[config.mk]
export PLATFORM = asap7
export DESIGN_NAME = demux_scan_seq
export DESIGN_NICKNAME = d
export VERILOG_FILES = /design/src/rtl/demux_scan_seq.sv
export SDC_FILE = /design/constraint.sdc
export NUM_CORES = 1
export LEC_CHECK = 0
export BUFFER_PORTS_ARGS = -buffer_cell BUFx2_ASAP7_75t_R
export CORE_AREA = 1 1 11 11.2
export CORNER = TC
export CTS_CLUSTER_SIZE = 40
export DETAILED_ROUTE_END_ITERATION = 12
export DIE_AREA = 0 0 12 12.2
export PLACE_DENSITY_LB_ADDON = 0.1
export SLEW_MARGIN = 20
export SYNTH_ARGS = -nofsm -noshare
export SYNTH_HDL_FRONTEND = slang
export SYNTH_SLANG_ARGS = --single-unit
export TNS_END_PERCENT = 5
[constraint.sdc]
# times in ps, capacitances in fF
create_clock -name clk -period 360 [get_ports clk]
set_input_delay 72 -clock clk [delete_from_list [all_inputs] [get_ports clk]]
set_output_delay 72 -clock clk [all_outputs]
set_load 2 [all_outputs]
[src/rtl/demux_scan_seq.sv]
// Channel scan sequencer driving a 1:32 demux: it walks sel from first_ch to last_ch,
// holding each channel for a dwell period and an optional idle gap.
module demux_scan_seq #(
  parameter int CNT_W = 8
) (
  input  logic             clk,
  input  logic             rst_n,
  input  logic             start,
  input  logic             stop,
  input  logic             cont,
  input  logic [4:0]       first_ch,
  input  logic [4:0]       last_ch,
  input  logic [CNT_W-1:0] dwell,
  input  logic [CNT_W-1:0] gap,
  input  logic             data_in,
  output logic [4:0]       sel,
  output logic             dout,
  output logic             ch_valid,
  output logic             busy,
  output logic             done,
  output logic             wrap
);

  typedef enum logic [1:0] {
    S_IDLE  = 2'd0,
    S_DRIVE = 2'd1,
    S_GAP   = 2'd2,
    S_DONE  = 2'd3
  } state_t;

  localparam logic [CNT_W-1:0] CNT_ZERO = '0;
  localparam logic [CNT_W-1:0] CNT_ONE  = CNT_W'(1);

  state_t           r_state;
  logic [4:0]       r_sel;
  logic [4:0]       r_first;
  logic [4:0]       r_last;
  logic [CNT_W-1:0] r_dwell;
  logic [CNT_W-1:0] r_gap;
  logic [CNT_W-1:0] r_cnt;
  logic             r_cont;
  logic             r_ch_valid;
  logic             r_busy;
  logic             r_done;
  logic             r_wrap;

  logic             w_dwell_end;
  logic             w_gap_end;
  state_t           w_nxt_state;
  logic [4:0]       w_nxt_sel;
  logic             w_nxt_wrap;

  // A dwell of zero is treated as a single cycle.
  assign w_dwell_end = (r_dwell == CNT_ZERO) || (r_cnt == (r_dwell - CNT_ONE));
  assign w_gap_end   = (r_cnt == (r_gap - CNT_ONE));

  // Where the scan goes once the current channel (dwell plus any gap) is finished.
  always_comb begin
    w_nxt_state = S_DRIVE;
    w_nxt_sel   = r_sel + 5'd1;
    w_nxt_wrap  = 1'b0;
    if (r_sel == r_last) begin
      if (r_cont) begin
        w_nxt_sel  = r_first;
        w_nxt_wrap = 1'b1;
      end else begin
        w_nxt_state = S_DONE;
        w_nxt_sel   = r_sel;
      end
    end
  end

  always_ff @(posedge clk or negedge rst_n) begin
    if (!rst_n) begin
      r_state    <= S_IDLE;
      r_sel      <= 5'd0;
      r_first    <= 5'd0;
      r_last     <= 5'd0;
      r_dwell    <= CNT_ZERO;
      r_gap      <= CNT_ZERO;
      r_cnt      <= CNT_ZERO;
      r_cont     <= 1'b0;
      r_ch_valid <= 1'b0;
      r_busy     <= 1'b0;
      r_done     <= 1'b0;
      r_wrap     <= 1'b0;
    end else begin
      r_done <= 1'b0;
      r_wrap <= 1'b0;
      case (r_state)
        S_IDLE: begin
          if (start && !stop) begin
            r_first    <= first_ch;
            r_last     <= last_ch;
            r_dwell    <= dwell;
            r_gap      <= gap;
            r_cont     <= cont;
            r_sel      <= first_ch;
            r_cnt      <= CNT_ZERO;
            r_state    <= S_DRIVE;
            r_ch_valid <= 1'b1;
            r_busy     <= 1'b1;
          end
        end

        S_DRIVE: begin
          if (stop) begin
            r_state    <= S_IDLE;
            r_cnt      <= CNT_ZERO;
            r_ch_valid <= 1'b0;
            r_busy     <= 1'b0;
          end else if (w_dwell_end) begin
            r_cnt <= CNT_ZERO;
            if (r_gap != CNT_ZERO) begin
              r_state    <= S_GAP;
              r_ch_valid <= 1'b0;
            end else begin
              r_state    <= w_nxt_state;
              r_sel      <= w_nxt_sel;
              r_wrap     <= w_nxt_wrap;
              r_ch_valid <= (w_nxt_state == S_DRIVE);
              r_done     <= (w_nxt_state == S_DONE);
            end
          end else begin
            r_cnt <= r_cnt + CNT_ONE;
          end
        end

        S_GAP: begin
          if (stop) begin
            r_state <= S_IDLE;
            r_cnt   <= CNT_ZERO;
            r_busy  <= 1'b0;
          end else if (w_gap_end) begin
            r_cnt      <= CNT_ZERO;
            r_state    <= w_nxt_state;
            r_sel      <= w_nxt_sel;
            r_wrap     <= w_nxt_wrap;
            r_ch_valid <= (w_nxt_state == S_DRIVE);
            r_done     <= (w_nxt_state == S_DONE);
          end else begin
            r_cnt <= r_cnt + CNT_ONE;
          end
        end

        S_DONE: begin
          r_state <= S_IDLE;
          r_cnt   <= CNT_ZERO;
          r_busy  <= 1'b0;
        end

        default: begin
          r_state    <= S_IDLE;
          r_ch_valid <= 1'b0;
          r_busy     <= 1'b0;
        end
      endcase
    end
  end

  assign sel      = r_sel;
  assign dout     = data_in & r_ch_valid;
  assign ch_valid = r_ch_valid;
  assign busy     = r_busy;
  assign done     = r_done;
  assign wrap     = r_wrap;

endmodule

# Word level (Yosys, flattened, before mapping)
# Cells that the tools add are included.
[op_classes]
addsub = 4
n_eq_ne = 17
muxes = 47
n_bitwise = 1
n_reduce_logical = 13
[op_table]
columns = ["operator", "n"]
rows = [
  ["2-to-1 mux 5 bit", 8],
  ["2-to-1 mux 8 bit", 5],
  ["case mux 8 bit (4 select lines)", 1],
  ["2-to-1 mux 1 bit", 19],
  ["== test 8 bit", 2],
  ["2-to-1 mux 2 bit", 8],
  ["subtractor 8 x 1 -> 8 bit, second input constant", 2],
  ["case mux 5 bit (3 select lines)", 1],
  ["inequality test 2 bit, second input constant", 6],
  ["adder 8 x 1 -> 8 bit, second input constant", 1],
  ["zero test 8 bit", 1],
  ["case mux 2 bit (4 select lines)", 1],
  ["nonzero test 8 bit", 1],
  ["AND reduction 7 bit", 1],
  ["== test 2 bit, second input constant", 3],
  ["inequality test 3 bit, second input constant", 2],
  ["case mux 1 bit (3 select lines)", 2],
  ["adder 5 x 1 -> 5 bit, second input constant", 1],
  ["== test 5 bit", 1],
  ["AND reduction 5 bit", 1],
  ["== test 2 x 1 -> 1 bit, second input constant", 2],
  ["case mux 1 bit (2 select lines)", 2],
  ["AND reduction 2 bit", 2],
  ["AND reduction 3 bit", 1],
  ["8 further kinds", 8],
]
[word_totals]
regBits = 46
out_inout_bits = 10

# Logic depth before layout (Yosys ltp)
# Gate-level depths: netlist of run 1.
[logic_depth]
ltp_word = 7
depth_mapped = 9
mapped_depth_nobuf = 7

# Worst setup path before layout of run 1
# Ideal clock, no wire load.
[synth_path]
path_kind = "reg2reg"
startpoint = "register r_gap[0]"
endpoint = "register r_sel[1], in the netlist sel[1]"
arrival_ps = 348.7
required_ps = 341.1
slack_ps = -7.6
stages_incl_launch_ff = 9
path_buffers = 1
synth_period_minus_slack_ps = 367.6
cell_sequence = "DFFASRHQNx1 AND4x1 AND3x1 XNOR2x2 OR5x1 AOI21x1 AND3x1 BUFx6f OA22x2"
[synth_via]
elab_chain_len = 4
word_cells_on_any_way = 6
[synth_rtl]
columns = ["element", "line_no", "text"]
rows = [
  ["from (decl)", "39", "logic [CNT_W-1:0] r_gap;"],
  ["from (signal assigned)", "96", "r_gap <= gap;"],
  ["subtractor 8 x 1 -> 8 bit", "55", "assign w_gap_end = (r_cnt == (r_gap - CNT_ONE));"],
  ["== test 8 bit", "55", ""],
  ["inequality test 2 bit (no line)", "n/a", ""],
  ["AND reduction 7 bit (no line) *", "n/a", ""],
  ["to (signal assigned)", "98", "r_sel <= first_ch;"],
  ["to (signal assigned)", "119", "r_sel <= w_nxt_sel;"],
  ["to (signal assigned)", "137", "r_sel <= w_nxt_sel;"],
  ["to (decl)", "35", "logic [4:0] r_sel;"],
]
# Mark *: on every way between the ends. The rest lies on a longest branch, timed or not.
# A chain may end at the register's enable or synchronous reset.

# Worst setup path after layout of run 1
[layout_path]
startpoint = "register r_gap[1]"
endpoint = "register r_sel[2], in the netlist sel[2]"
# The elaborated chain is that of the path after synthesis.

==> results of run 1 <==
where the power goes:
part	internal (mW)	leakage (nW)	switching, mW
Sequential	0.226	7.60	0.0783
Combinational	0.333	26.8	0.258
Clock	0.0420	1.06	0.0464
Total	0.601	35.5	0.383
final cells by class:
class / instances / area (µm²)
sequential: 46 / 17.44
inverter: 25 / 1.094
tie: 46 / 2.012
clock buffer: 8 / 0.8894
timing repair buffer: 69 / 5.555
multi-input combinational: 224 / 23.90
fill: 593 / 46.22
tap: 74 / 2.158
synth_stat cells, types with 4 or more instances:
| cell | count |
|---|---|
| NOR2x1_ASAP7_75t_R | 33 |
| OAI22x1_ASAP7_75t_R | 4 |
| OA211x2_ASAP7_75t_R | 6 |
| OR2x2_ASAP7_75t_R | 4 |
| AND2x2_ASAP7_75t_R | 9 |
| AND3x1_ASAP7_75t_R | 9 |
| AOI21x1_ASAP7_75t_R | 5 |
| OR3x1_ASAP7_75t_R | 5 |
| NAND2x1_ASAP7_75t_R | 34 |
| XOR2x2_ASAP7_75t_R | 9 |
| DFFASRHQNx1_ASAP7_75t_R | 46 |
| BUFx6f_ASAP7_75t_R | 4 |
| AO21x1_ASAP7_75t_R | 46 |
| BUFx2_ASAP7_75t_R | 9 |
| XNOR2x2_ASAP7_75t_R | 22 |
| INVx1_ASAP7_75t_R | 25 |
flip-flops by register name, summed over array words and instances (netlist names):
| register | flops |
|---|---|
| r_last | 5 |
| wrap | 1 |
| sel | 5 |
| r_gap | 8 |
| r_first | 5 |
| r_cnt | 8 |
| busy | 1 |
| done | 1 |
| r_dwell | 8 |
| r_cont | 1 |
| r_state | 2 |
| ch_valid | 1 |
worst max path at each step:
stage | from | endpoint | slack [ps] | cells past startpoint
after floorplan | r_gap[0]$_DFFE_PN0P_ | sel[1]$_DFFE_PN0P_ | 3 | 8
after global placement | r_gap[3]$_DFFE_PN0P_ | sel[2]$_DFFE_PN0P_ | 9 | 8
after detailed placement | r_gap[3]$_DFFE_PN0P_ | sel[2]$_DFFE_PN0P_ | 5 | 8
after CTS | r_dwell[3]$_DFFE_PN0P_ | sel[2]$_DFFE_PN0P_ | 0.1 | 8
after global routing | r_gap[1]$_DFFE_PN0P_ | sel[4]$_DFFE_PN0P_ | -7 | 8
final | r_gap[1]$_DFFE_PN0P_ | sel[2]$_DFFE_PN0P_ | -0.3 | 8
metal layers:
metal,routed length (µm),track usage,part of all wire
M4,56,0.02138,0.071
M7,0,0,0
M3,348,0.1226,0.44
M2,361,0.1715,0.46
M5,24,0.02052,0.030
M6,0,0,0
through the flow:
step / TNS (ps) / cells / hold slack, ps
2_1_floorplan: 0 / 355 / 50.84
3_3_place_gp: 0 / 479 / 76.86
3_5_place_dp: 0 / 479 / 77.33
4_1_cts: 0 / 491 / 25.32
5_1_grt: -27.31 / 492 / 21.74
6_report: -0.3273 / 492 / 27.49
what timing repair did:
item / CTS / global route
setup endpoints to repair: 4 / 7
setup buffers: 4 / 1
resized for setup: 0 / 1
pin swaps: 3 / 2
cells by family (layout without fill, tap and decap cells):
kind of cell	count (synthesis)	in the layout
AO/OA/AOI/OAI	79	79
XOR/XNOR	34	34
buffers and inverters	39	102
flip-flops	46	46
other	1	46
AND/OR/NAND/NOR	111	111
worst max-delay path, stage by stage, from the launching register on:
cell                     delay (ps)
DFFASRHQNx1_ASAP7_75t_R          77
AND4x2_ASAP7_75t_R               51
XNOR2x2_ASAP7_75t_R              39
OR3x1_ASAP7_75t_R                28
OR5x1_ASAP7_75t_R                57
AOI21x1_ASAP7_75t_R              25
AND3x1_ASAP7_75t_R               34
BUFx3_ASAP7_75t_R                27
OAI22x1_ASAP7_75t_R              13
==> metrics.txt, run 1 <==
outcome complete, but fails checks; violations in the final reports setup timing; Final Cell Area 53.04 µm²; Mapped Area 43.77 µm²; Fmax achieved 2775 MHz; syn_area_per_cell about 0.14 µm²; final hold violation count 0; share of layout cells above drive strength 1 0.3325; final wirelength 790 µm; Synth area leaders DFFASRHQNx1_ASAP7_75t_R 40%, AO21x1_ASAP7_75t_R 9.2%, XNOR2x2_ASAP7_75t_R 8.1%; R2R cell count 8; worst slack, placed 4.729 ps; Critical Path AT just over 400 ps; flip-flop cell with the highest count after synthesis DFFASRHQNx1_ASAP7_75t_R; Crit Path Max Fanout 6; first-pass GRT wire length 1295 µm; end of the worst register-to-register path sel[2]$_DFFE_PN0P_; startpoint of the worst register-to-register path r_gap[1]$_DFFE_PN0P_; Worst setup SP type register; die width about 12 µm; clock root buffer master BUFx2_ASAP7_75t_R; clock edge transition at the registers on the reported setup and hold paths 41 ps; detailed-routing iteration count for the pre-antenna-repair pass 4; total overflow reported by the global router 0; total global-route track usage 0.06812; category of the worst setup path capture point register; maximum level of the CTS H-tree 2; adder-cell area share of the yosys netlist 0; Std-Cell Core Area a little under 100 µm²; required time reported for the critical path endpoint 410 ps; fraction of the yosys area taken by sequential cells 0.3984; maxcap violations 0; unrepaired setup endpoints after global routing true; number of buffers created by CTS 5; largest net degree at the start of global routing 55; vias post-DR ~3000; DR DRC count 0; number of buffers inserted for hold repair after clock tree synthesis 0; start-to-end type of the worst setup path register to register; die height 12.20 µm; part of the cycle the worst path needs 1.001; Tot Pwr 0.9834 mW; utilization of the core after routing 0.5344; Power Dens Cells 18540 nW/µm²; number of clock sinks 46; count of state elements after synthesis 46; number of instances in the synthesized netlist 310; Reg2Reg Setup Slack -0.3 ps; worst skew pair latency 57 ps; Final #Nets 449; slew at the pin closest to its max-slew limit 203.2 ps; dominant combinational cell family by area after synthesis simple AND/OR/NAND/NOR gates; path type of the worst min-delay path primary input to register; count of nets left with antenna violations after detail routing 0; synthesized-area fraction occupied by xor and xnor cells 0.1256; die footprint between 100 and 150 µm²; Max rail drop VDD 5.238 mV; post-layout min period 360.3 ps; yosys warns 1; Rel. slew slack 0.3651; Clock Skew between 6 and 7 ps; Final HPWL DP 616 µm; leading area contributor after synthesis DFFASRHQNx1_ASAP7_75t_R; I/O pin cnt 42; starting DRC count in detailed routing between 60 and 70; simple-gate portion of the synthesized area 0.2342; number of endpoints failing setup at the final stage 1; Compound-Gate Fraction of Synth Area 0.1855; Vias per Instance 6.075; Leak Pwr 35.47 nW; via count of the first global-routing pass 2749; min-delay src last_ch[2]; number of stages on the worst hold path 2; final slew viol count 0; Antenna Cells 0; post-synthesis async set-or-reset flop share 1.000; TritonCTS clock tree built; capture endpoint of the worst hold path r_last[2]$_DFFE_PN0P_; placed cell areas 51.70 µm²; number of distinct standard cells referenced by the synthesized netlist 34; leading cell types in the layout, fill and taps excluded 46 x AO21x1_ASAP7_75t_R, 46 x DFFASRHQNx1_ASAP7_75t_R, 46 x TIEHIx1_ASAP7_75t_R, 46 x BUFx2_ASAP7_75t_R, 34 x NAND2x1_ASAP7_75t_R; worst setup margin -0.3273 ps; Initial Utilization 0.4409; Port Buffers 41; Area growth, synth to finish 21.19%; placement row count 37; portion of synthesized cell area occupied by the leading cell type 0.3984; Avg WL per Cell 1.606 µm; clock tree buffer depth 2; RePlAce Congestion 0.5383
No activity file was read; power rests on OpenSTA's default activity.
==> run 2: changes to the inputs <==
RECOVER_POWER = 100   (was default)
==> metrics.txt, run 2 (same netlist as run 1, synthesis figures left out) <==
maxcap violations 0 (unchanged); share of layout cells above drive strength 1 0.3325 (unchanged); TritonCTS clock tree built (unchanged); violations in the final reports setup timing (unchanged); Final Cell Area 52.91 µm² (was 53.04 µm²); first-pass GRT wire length 1295 µm (unchanged); maximum level of the CTS H-tree 2 (unchanged); number of buffers inserted for hold repair after clock tree synthesis 0 (unchanged); Antenna Cells 0 (unchanged); final slew viol count 0 (unchanged); total overflow reported by the global router 0 (unchanged); leading cell types in the layout, fill and taps excluded 51 x BUFx2_ASAP7_75t_R, 46 x AO21x1_ASAP7_75t_R, 46 x DFFASRHQNx1_ASAP7_75t_R, 46 x TIEHIx1_ASAP7_75t_R, 34 x NAND2x1_ASAP7_75t_R (was 46 x AO21x1_ASAP7_75t_R, 46 x DFFASRHQNx1_ASAP7_75t_R, 46 x TIEHIx1_ASAP7_75t_R, 46 x BUFx2_ASAP7_75t_R, 34 x NAND2x1_ASAP7_75t_R); Crit Path Max Fanout 6 (unchanged); outcome complete, but fails checks (unchanged); via count of the first global-routing pass 2749 (unchanged); Buffers & Inverters on Critical Path 1 (unchanged); number of clock sinks 46 (unchanged); RePlAce Congestion 0.5383 (unchanged); count of nets left with antenna violations after detail routing 0 (unchanged); Avg WL per Cell 1.608 µm (was 1.606 µm); placed cell areas 51.70 µm² (unchanged); largest registers r_cnt: 8 flops, r_dwell: 8 flops, r_gap: 8 flops (unchanged); Vias per Instance 6.043 (was 6.075); critical path's largest stage delay 77 ps (about the same); Std-Cell Core Area 99.26 µm² (unchanged); Clock Skew 6.256 ps (was 6.275 ps); clock root buffer master BUFx2_ASAP7_75t_R (unchanged); Initial Utilization 0.4409 (unchanged); die height 12.20 µm (unchanged); most frequent standard cell in the layout excluding fill and tap cells BUFx2_ASAP7_75t_R; Top Family by Delay on Critical Path simple AND/OR/NAND/NOR gates (unchanged); Port Buffers 41 (unchanged); worst slack, placed 4.729 ps (unchanged); slew at the pin closest to its max-slew limit 280.5 ps (was 203.2 ps); clock edge transition at the registers on the reported setup and hold paths 41 ps (about the same); number of buffers created by CTS 5 (unchanged); Final HPWL DP 616 µm (unchanged); DR DRC count 0 (unchanged); Setup TNS -0.4131 ps (was -0.3273 ps); Critical Path Slowest Stage Cell DFFASRHQNx1_ASAP7_75t_R (unchanged); Final #Nets 449 (unchanged); final wirelength 791 µm (was 790 µm); Critical Path AT 410 ps (about the same); die width 12 µm (unchanged); Max rail drop VDD 5.013 mV (was 5.238 mV); Fmax achieved 2775 MHz (about the same); clock tree buffer depth 2 (unchanged); final worst hold slack 27.40 ps (was 27.49 ps); total global-route track usage 0.06812 (unchanged); I/O pin cnt 42 (unchanged); vias post-DR 2973 (was 2989); starting DRC count in detailed routing 83 (was 69); worst setup margin -0.4131 ps (was -0.3273 ps); final hold violation count 0 (unchanged); number of endpoints failing setup at the final stage 1 (unchanged); unrepaired setup endpoints after global routing true (unchanged); post-layout min period 360.4 ps (was 360.3 ps); detailed-routing iteration count for the pre-antenna-repair pass 4 (unchanged); Power Dens Cells 18530 nW/µm² (was 18540 nW/µm²); die footprint 146.4 µm² (unchanged); Area growth, synth to finish 20.89% (was 21.19%); start-to-end type of the worst setup path register to register (unchanged); Leak Pwr 35.12 nW (was 35.47 nW); category of the worst setup path capture point register (unchanged); worst skew pair latency 57 ps (about the same); part of the cycle the worst path needs 1.001 (about the same); placement row count 37 (unchanged); cell-by-cell trace of the critical path AND4x2 -> XNOR2x2 -> OR3x1 -> OR5x1 -> AOI21x1 -> AND3x1 -> BUFx3 -> OAI22x1 (unchanged); path type of the worst min-delay path primary input to register (unchanged); Rel. slew slack 0.1235 (was 0.3651); largest net degree at the start of global routing 55 (unchanged); Worst setup SP type register (unchanged); required time reported for the critical path endpoint 409 ps (was 410 ps)
==> run 2: cell type report <==
type / count / area, µm²
tie: 46 / 2.012
clock buffer: 8 / 0.8894
fill: 597 / 46.35
tap: 74 / 2.158
inverter: 25 / 1.094
sequential: 46 / 17.44
multi-input combinational: 224 / 23.90
timing repair buffer: 69 / 5.424
==> run 2: worst paths after layout <==
| check | from | end | slack, ps | depth (start not counted) |
|---|---|---|---|---|
| min | last_ch[2] | r_last[2]$_DFFE_PN0P_ | 27 | 2 |
| max in group asynchronous | rst_n | wrap$_DFF_PN0_ | 267 | 1 |
| min in group asynchronous | rst_n | r_last[1]$_DFFE_PN0P_ | 44 | 1 |
| max | r_gap[1]$_DFFE_PN0P_ | sel[2]$_DFFE_PN0P_ | -0.4 | 8 |
| max reg2reg | r_gap[1]$_DFFE_PN0P_ | sel[2]$_DFFE_PN0P_ | -0.4 | 8 |
| min reg2reg | r_cont$_DFFE_PN0P_ | wrap$_DFF_PN0_ | 73 | 1 |
==> run 2: where the power goes <==
part           switching [mW]  total [mW]  leakage, nW  internal [mW]
registers              0.0781       0.304         7.60          0.225
clock network          0.0464      0.0884         1.06         0.0420
logic                   0.258       0.588         26.5          0.331
==> run 2: per-stage QoR <==
| stage | power [mW] | utilization | cells |
|---|---|---|---|
| after floorplan | 0.7892 | - | 355 |
| after global placement | 0.8829 | 0.5209 | 479 |
| after detailed placement | 0.8875 | 0.5209 | 479 |
| after CTS | 0.9838 | 0.5333 | 491 |
| after global routing | 1.023 | 0.5330 | 492 |
| final | 0.9804 | 0.5330 | 492 |
==> run 2: per-layer routing <==
metal  vias up  GRT usage  wire length [µm]
M7           -          0                 0
M6           0          0                 0
M5           0    0.02052                24
M4          24    0.02138                56
M3         120     0.1226               350
M2        1623     0.1715               360
M1        1206          -                 -
==> run 2: timing repair <==
action | 4_1_cts | 5_1_grt
setup buffers | 4 | 1
resized for setup | 0 | 1
endpoints found under the setup margin | 4 | 7
pin swaps | 3 | 2
==> run 3: changes to the inputs <==
MAX_ROUTING_LAYER = M5   (was default)
clock period = 429 ps   (was 360 ps; I/O delays follow)
==> metrics.txt, run 3 (same netlist as run 1, synthesis figures left out) <==
Final #Nets 428 (was 449); TritonCTS clock tree built (unchanged); Combinational Power Share 0.570 (was 0.600); Final Cell Area 51.00 µm² (was 52.91 µm²); starting DRC count in detailed routing 109 (was 83); routed wire length on M4 54 µm (was 56 µm); placement row count 37 (unchanged); first-pass GRT wire length 1314 µm (was 1295 µm); number of endpoints failing setup at the final stage 0 (was 1); die height 12.20 µm (unchanged); Clk pwr share 0.094 (was 0.090); Reg power frac 0.336 (was 0.310); startpoint of the worst register-to-register path r_gap[2]$_DFFE_PN0P_ (was r_gap[1]$_DFFE_PN0P_); Reg2Reg Setup Slack 30 ps (was -0.4 ps); Std-Cell Core Area 99.26 µm² (unchanged); outcome completed (was complete, but fails checks); min-delay src dwell[3] (was last_ch[2]); Avg WL per Cell 1.667 µm (was 1.608 µm); vias post-DR 2897 (was 2973); Area growth, synth to finish 16.52% (was 20.89%); Final Instance Count excl. Fillers 471 (was 492); Crit Path Max Fanout 6 (unchanged); via count of the first global-routing pass 2791 (was 2749); path type of the worst min-delay path primary input to register (unchanged); Fmax achieved 2504 MHz (was 2775 MHz); number of clock sinks 46 (unchanged); part of the cycle the worst path needs 0.9308 (was 1.001); total overflow reported by the global router 0 (unchanged); DR DRC count 0 (unchanged); most frequent standard cell in the layout excluding fill and tap cells BUFx2_ASAP7_75t_R (unchanged); die footprint 146.4 µm² (unchanged); capture endpoint of the worst hold path r_dwell[3]$_DFFE_PN0P_ (was r_last[2]$_DFFE_PN0P_); start-to-end type of the worst setup path register to register (unchanged); unrepaired setup endpoints after global routing false (was true); Setup TNS 0 ps (was -0.4131 ps); R2R cell count 7 (was 8); Power Dens Cells 15380 nW/µm² (was 18530 nW/µm²); length of routed M3 wiring 347 µm (was 350 µm); Max rail drop VDD 3.430 mV (was 5.013 mV); RePlAce Congestion 0.5966 (was 0.5383); Antenna Cells 0 (unchanged); count of nets left with antenna violations after detail routing 0 (unchanged); post-cts gate resize count 0 (unchanged); sum of routed wire segments on M2 362 µm (was 360 µm); Net Sw Frac 0.3999 (was 0.3898); Rel. slew slack 0.1910 (was 0.1235); Filler Cells Inserted 566 (was 597); fraction of M2 tracks used by global routing 0.1743 (was 0.1715); Setup Fix Bufs, Post-CTS 0 (was 4); number of buffers inserted for hold repair after clock tree synthesis 0 (unchanged); end of the worst register-to-register path sel[1]$_DFFE_PN0P_ (was sel[2]$_DFFE_PN0P_); category of the worst setup path capture point register (unchanged); Initial Utilization 0.4409 (unchanged); largest registers r_cnt: 8 flops, r_dwell: 8 flops, r_gap: 8 flops (unchanged); final hold violation count 0 (unchanged); Post-Place Cells 463 (was 479); I/O pin cnt 42 (unchanged); cell-internal power 0.4707 mW (was 0.5982 mW); switching power 0.3137 mW (was 0.3822 mW); Vias per Instance 6.151 (was 6.043); number of buffers created by CTS 5 (unchanged); detailed-routing iteration count for the pre-antenna-repair pass 4 (unchanged); placed cell areas 50.23 µm² (was 51.70 µm²); share of layout cells above drive strength 1 0.2922 (was 0.3325); M3 track utilization from global routing 0.1228 (was 0.1226); slew at the pin closest to its max-slew limit 258.9 ps (was 280.5 ps); clock root buffer master BUFx2_ASAP7_75t_R (unchanged); worst skew pair latency 58 ps (was 57 ps); maxcap violations 0 (unchanged); final wirelength 785 µm (was 791 µm); global-route track usage on M4 0.02138 (unchanged); Critical Path AT 439 ps (was 410 ps); post-layout min period 399.3 ps (was 360.4 ps); total global-route track usage 0.08908 (was 0.06812); clock tree buffer depth 2 (unchanged); maximum level of the CTS H-tree 2 (unchanged); highest-utilization routing layer at the global route stage M2 (unchanged); Port Buffers 41 (unchanged); required time reported for the critical path endpoint 469 ps (was 409 ps); Final HPWL DP 603.9 µm (was 616 µm); final slew viol count 0 (unchanged); Leak Pwr 32.09 nW (was 35.12 nW); largest net degree at the start of global routing 55 (unchanged); die width 12 µm (unchanged); leading cell types in the layout, fill and taps excluded 47 x BUFx2_ASAP7_75t_R, 46 x AO21x1_ASAP7_75t_R, 46 x DFFASRHQNx1_ASAP7_75t_R, 46 x TIEHIx1_ASAP7_75t_R, 34 x NAND2x1_ASAP7_75t_R (was 51 x BUFx2_ASAP7_75t_R, 46 x AO21x1_ASAP7_75t_R, 46 x DFFASRHQNx1_ASAP7_75t_R, 46 x TIEHIx1_ASAP7_75t_R, 34 x NAND2x1_ASAP7_75t_R); Clock Skew 7.384 ps (was 6.256 ps); Worst setup SP type register (unchanged); number of stages on the worst hold path 2 (unchanged); clock edge transition at the registers on the reported setup and hold paths 43 ps (was 41 ps)
==> run 3: layer usage <==
layer / up-vias / share of wire
M7: - / 0
M6: 0 / 0
M5: 0 / 0.027
M4: 25 / 0.069
M3: 121 / 0.44
M2: 1587 / 0.46
M1: 1164 / -
==> run 3: power by group through the flow <==
stage          Combinational, mW  Sequential (mW)  Clock [mW]
6_report                   0.447            0.263      0.0741
5_1_grt                    0.471            0.269      0.0800
4_1_cts                    0.449            0.264      0.0759
3_5_place_dp               0.448            0.268           0
3_3_place_gp               0.445            0.269           0
2_1_floorplan              0.410            0.252           0
==> run 3: worst max path at each step <==
stage / start / endpoint / depth (start not counted)
floorplan: r_gap[0]$_DFFE_PN0P_ / sel[1]$_DFFE_PN0P_ / 8
global placement: r_gap[2]$_DFFE_PN0P_ / sel[1]$_DFFE_PN0P_ / 7
detailed placement: r_gap[2]$_DFFE_PN0P_ / sel[1]$_DFFE_PN0P_ / 7
CTS: r_gap[2]$_DFFE_PN0P_ / sel[1]$_DFFE_PN0P_ / 7
global route: r_gap[2]$_DFFE_PN0P_ / sel[1]$_DFFE_PN0P_ / 7
finish: r_gap[2]$_DFFE_PN0P_ / sel[1]$_DFFE_PN0P_ / 7
==> run 3: area by class of cell <==
| type | count | area [µm²] | area share |
|---|---|---|---|
| Tie cell | 46 | 2.012 | 0.03945 |
| Clock buffer | 7 | 0.7727 | 0.01515 |
| Multi-Input combinational cell | 224 | 23.87 | 0.4680 |
| Inverter | 25 | 1.094 | 0.02144 |
| Tap cell | 74 | 2.158 | 0.04231 |
| Timing Repair Buffer | 48 | 3.587 | 0.07033 |
| Sequential cell | 46 | 17.44 | 0.3419 |
| Clock inverter | 1 | 0.07290 | 0.001429 |
==> run 3: through the flow <==
stage	util	power, mW	setup WS [ps]	hold WS, ps
global route	0.5138	0.8200	18.68	33.59
floorplan	-	0.6619	61.45	64.64
detailed placement	0.5060	0.7160	40.40	77.68
finish	0.5138	0.7845	29.67	40.05
global placement	0.5060	0.7141	46.84	77.14
CTS	0.5145	0.7888	29.26	36.99
==> run 3: worst max-delay path, stage by stage, from the launching register on <==
cell and delay, ps:
DFFASRHQNx1_ASAP7_75t_R 79, AND4x1_ASAP7_75t_R 53, AND3x1_ASAP7_75t_R 36, XNOR2x2_ASAP7_75t_R 37, OR5x1_ASAP7_75t_R 58, AOI21x1_ASAP7_75t_R 26
AND3x1_ASAP7_75t_R 55, OA22x2_ASAP7_75t_R 35
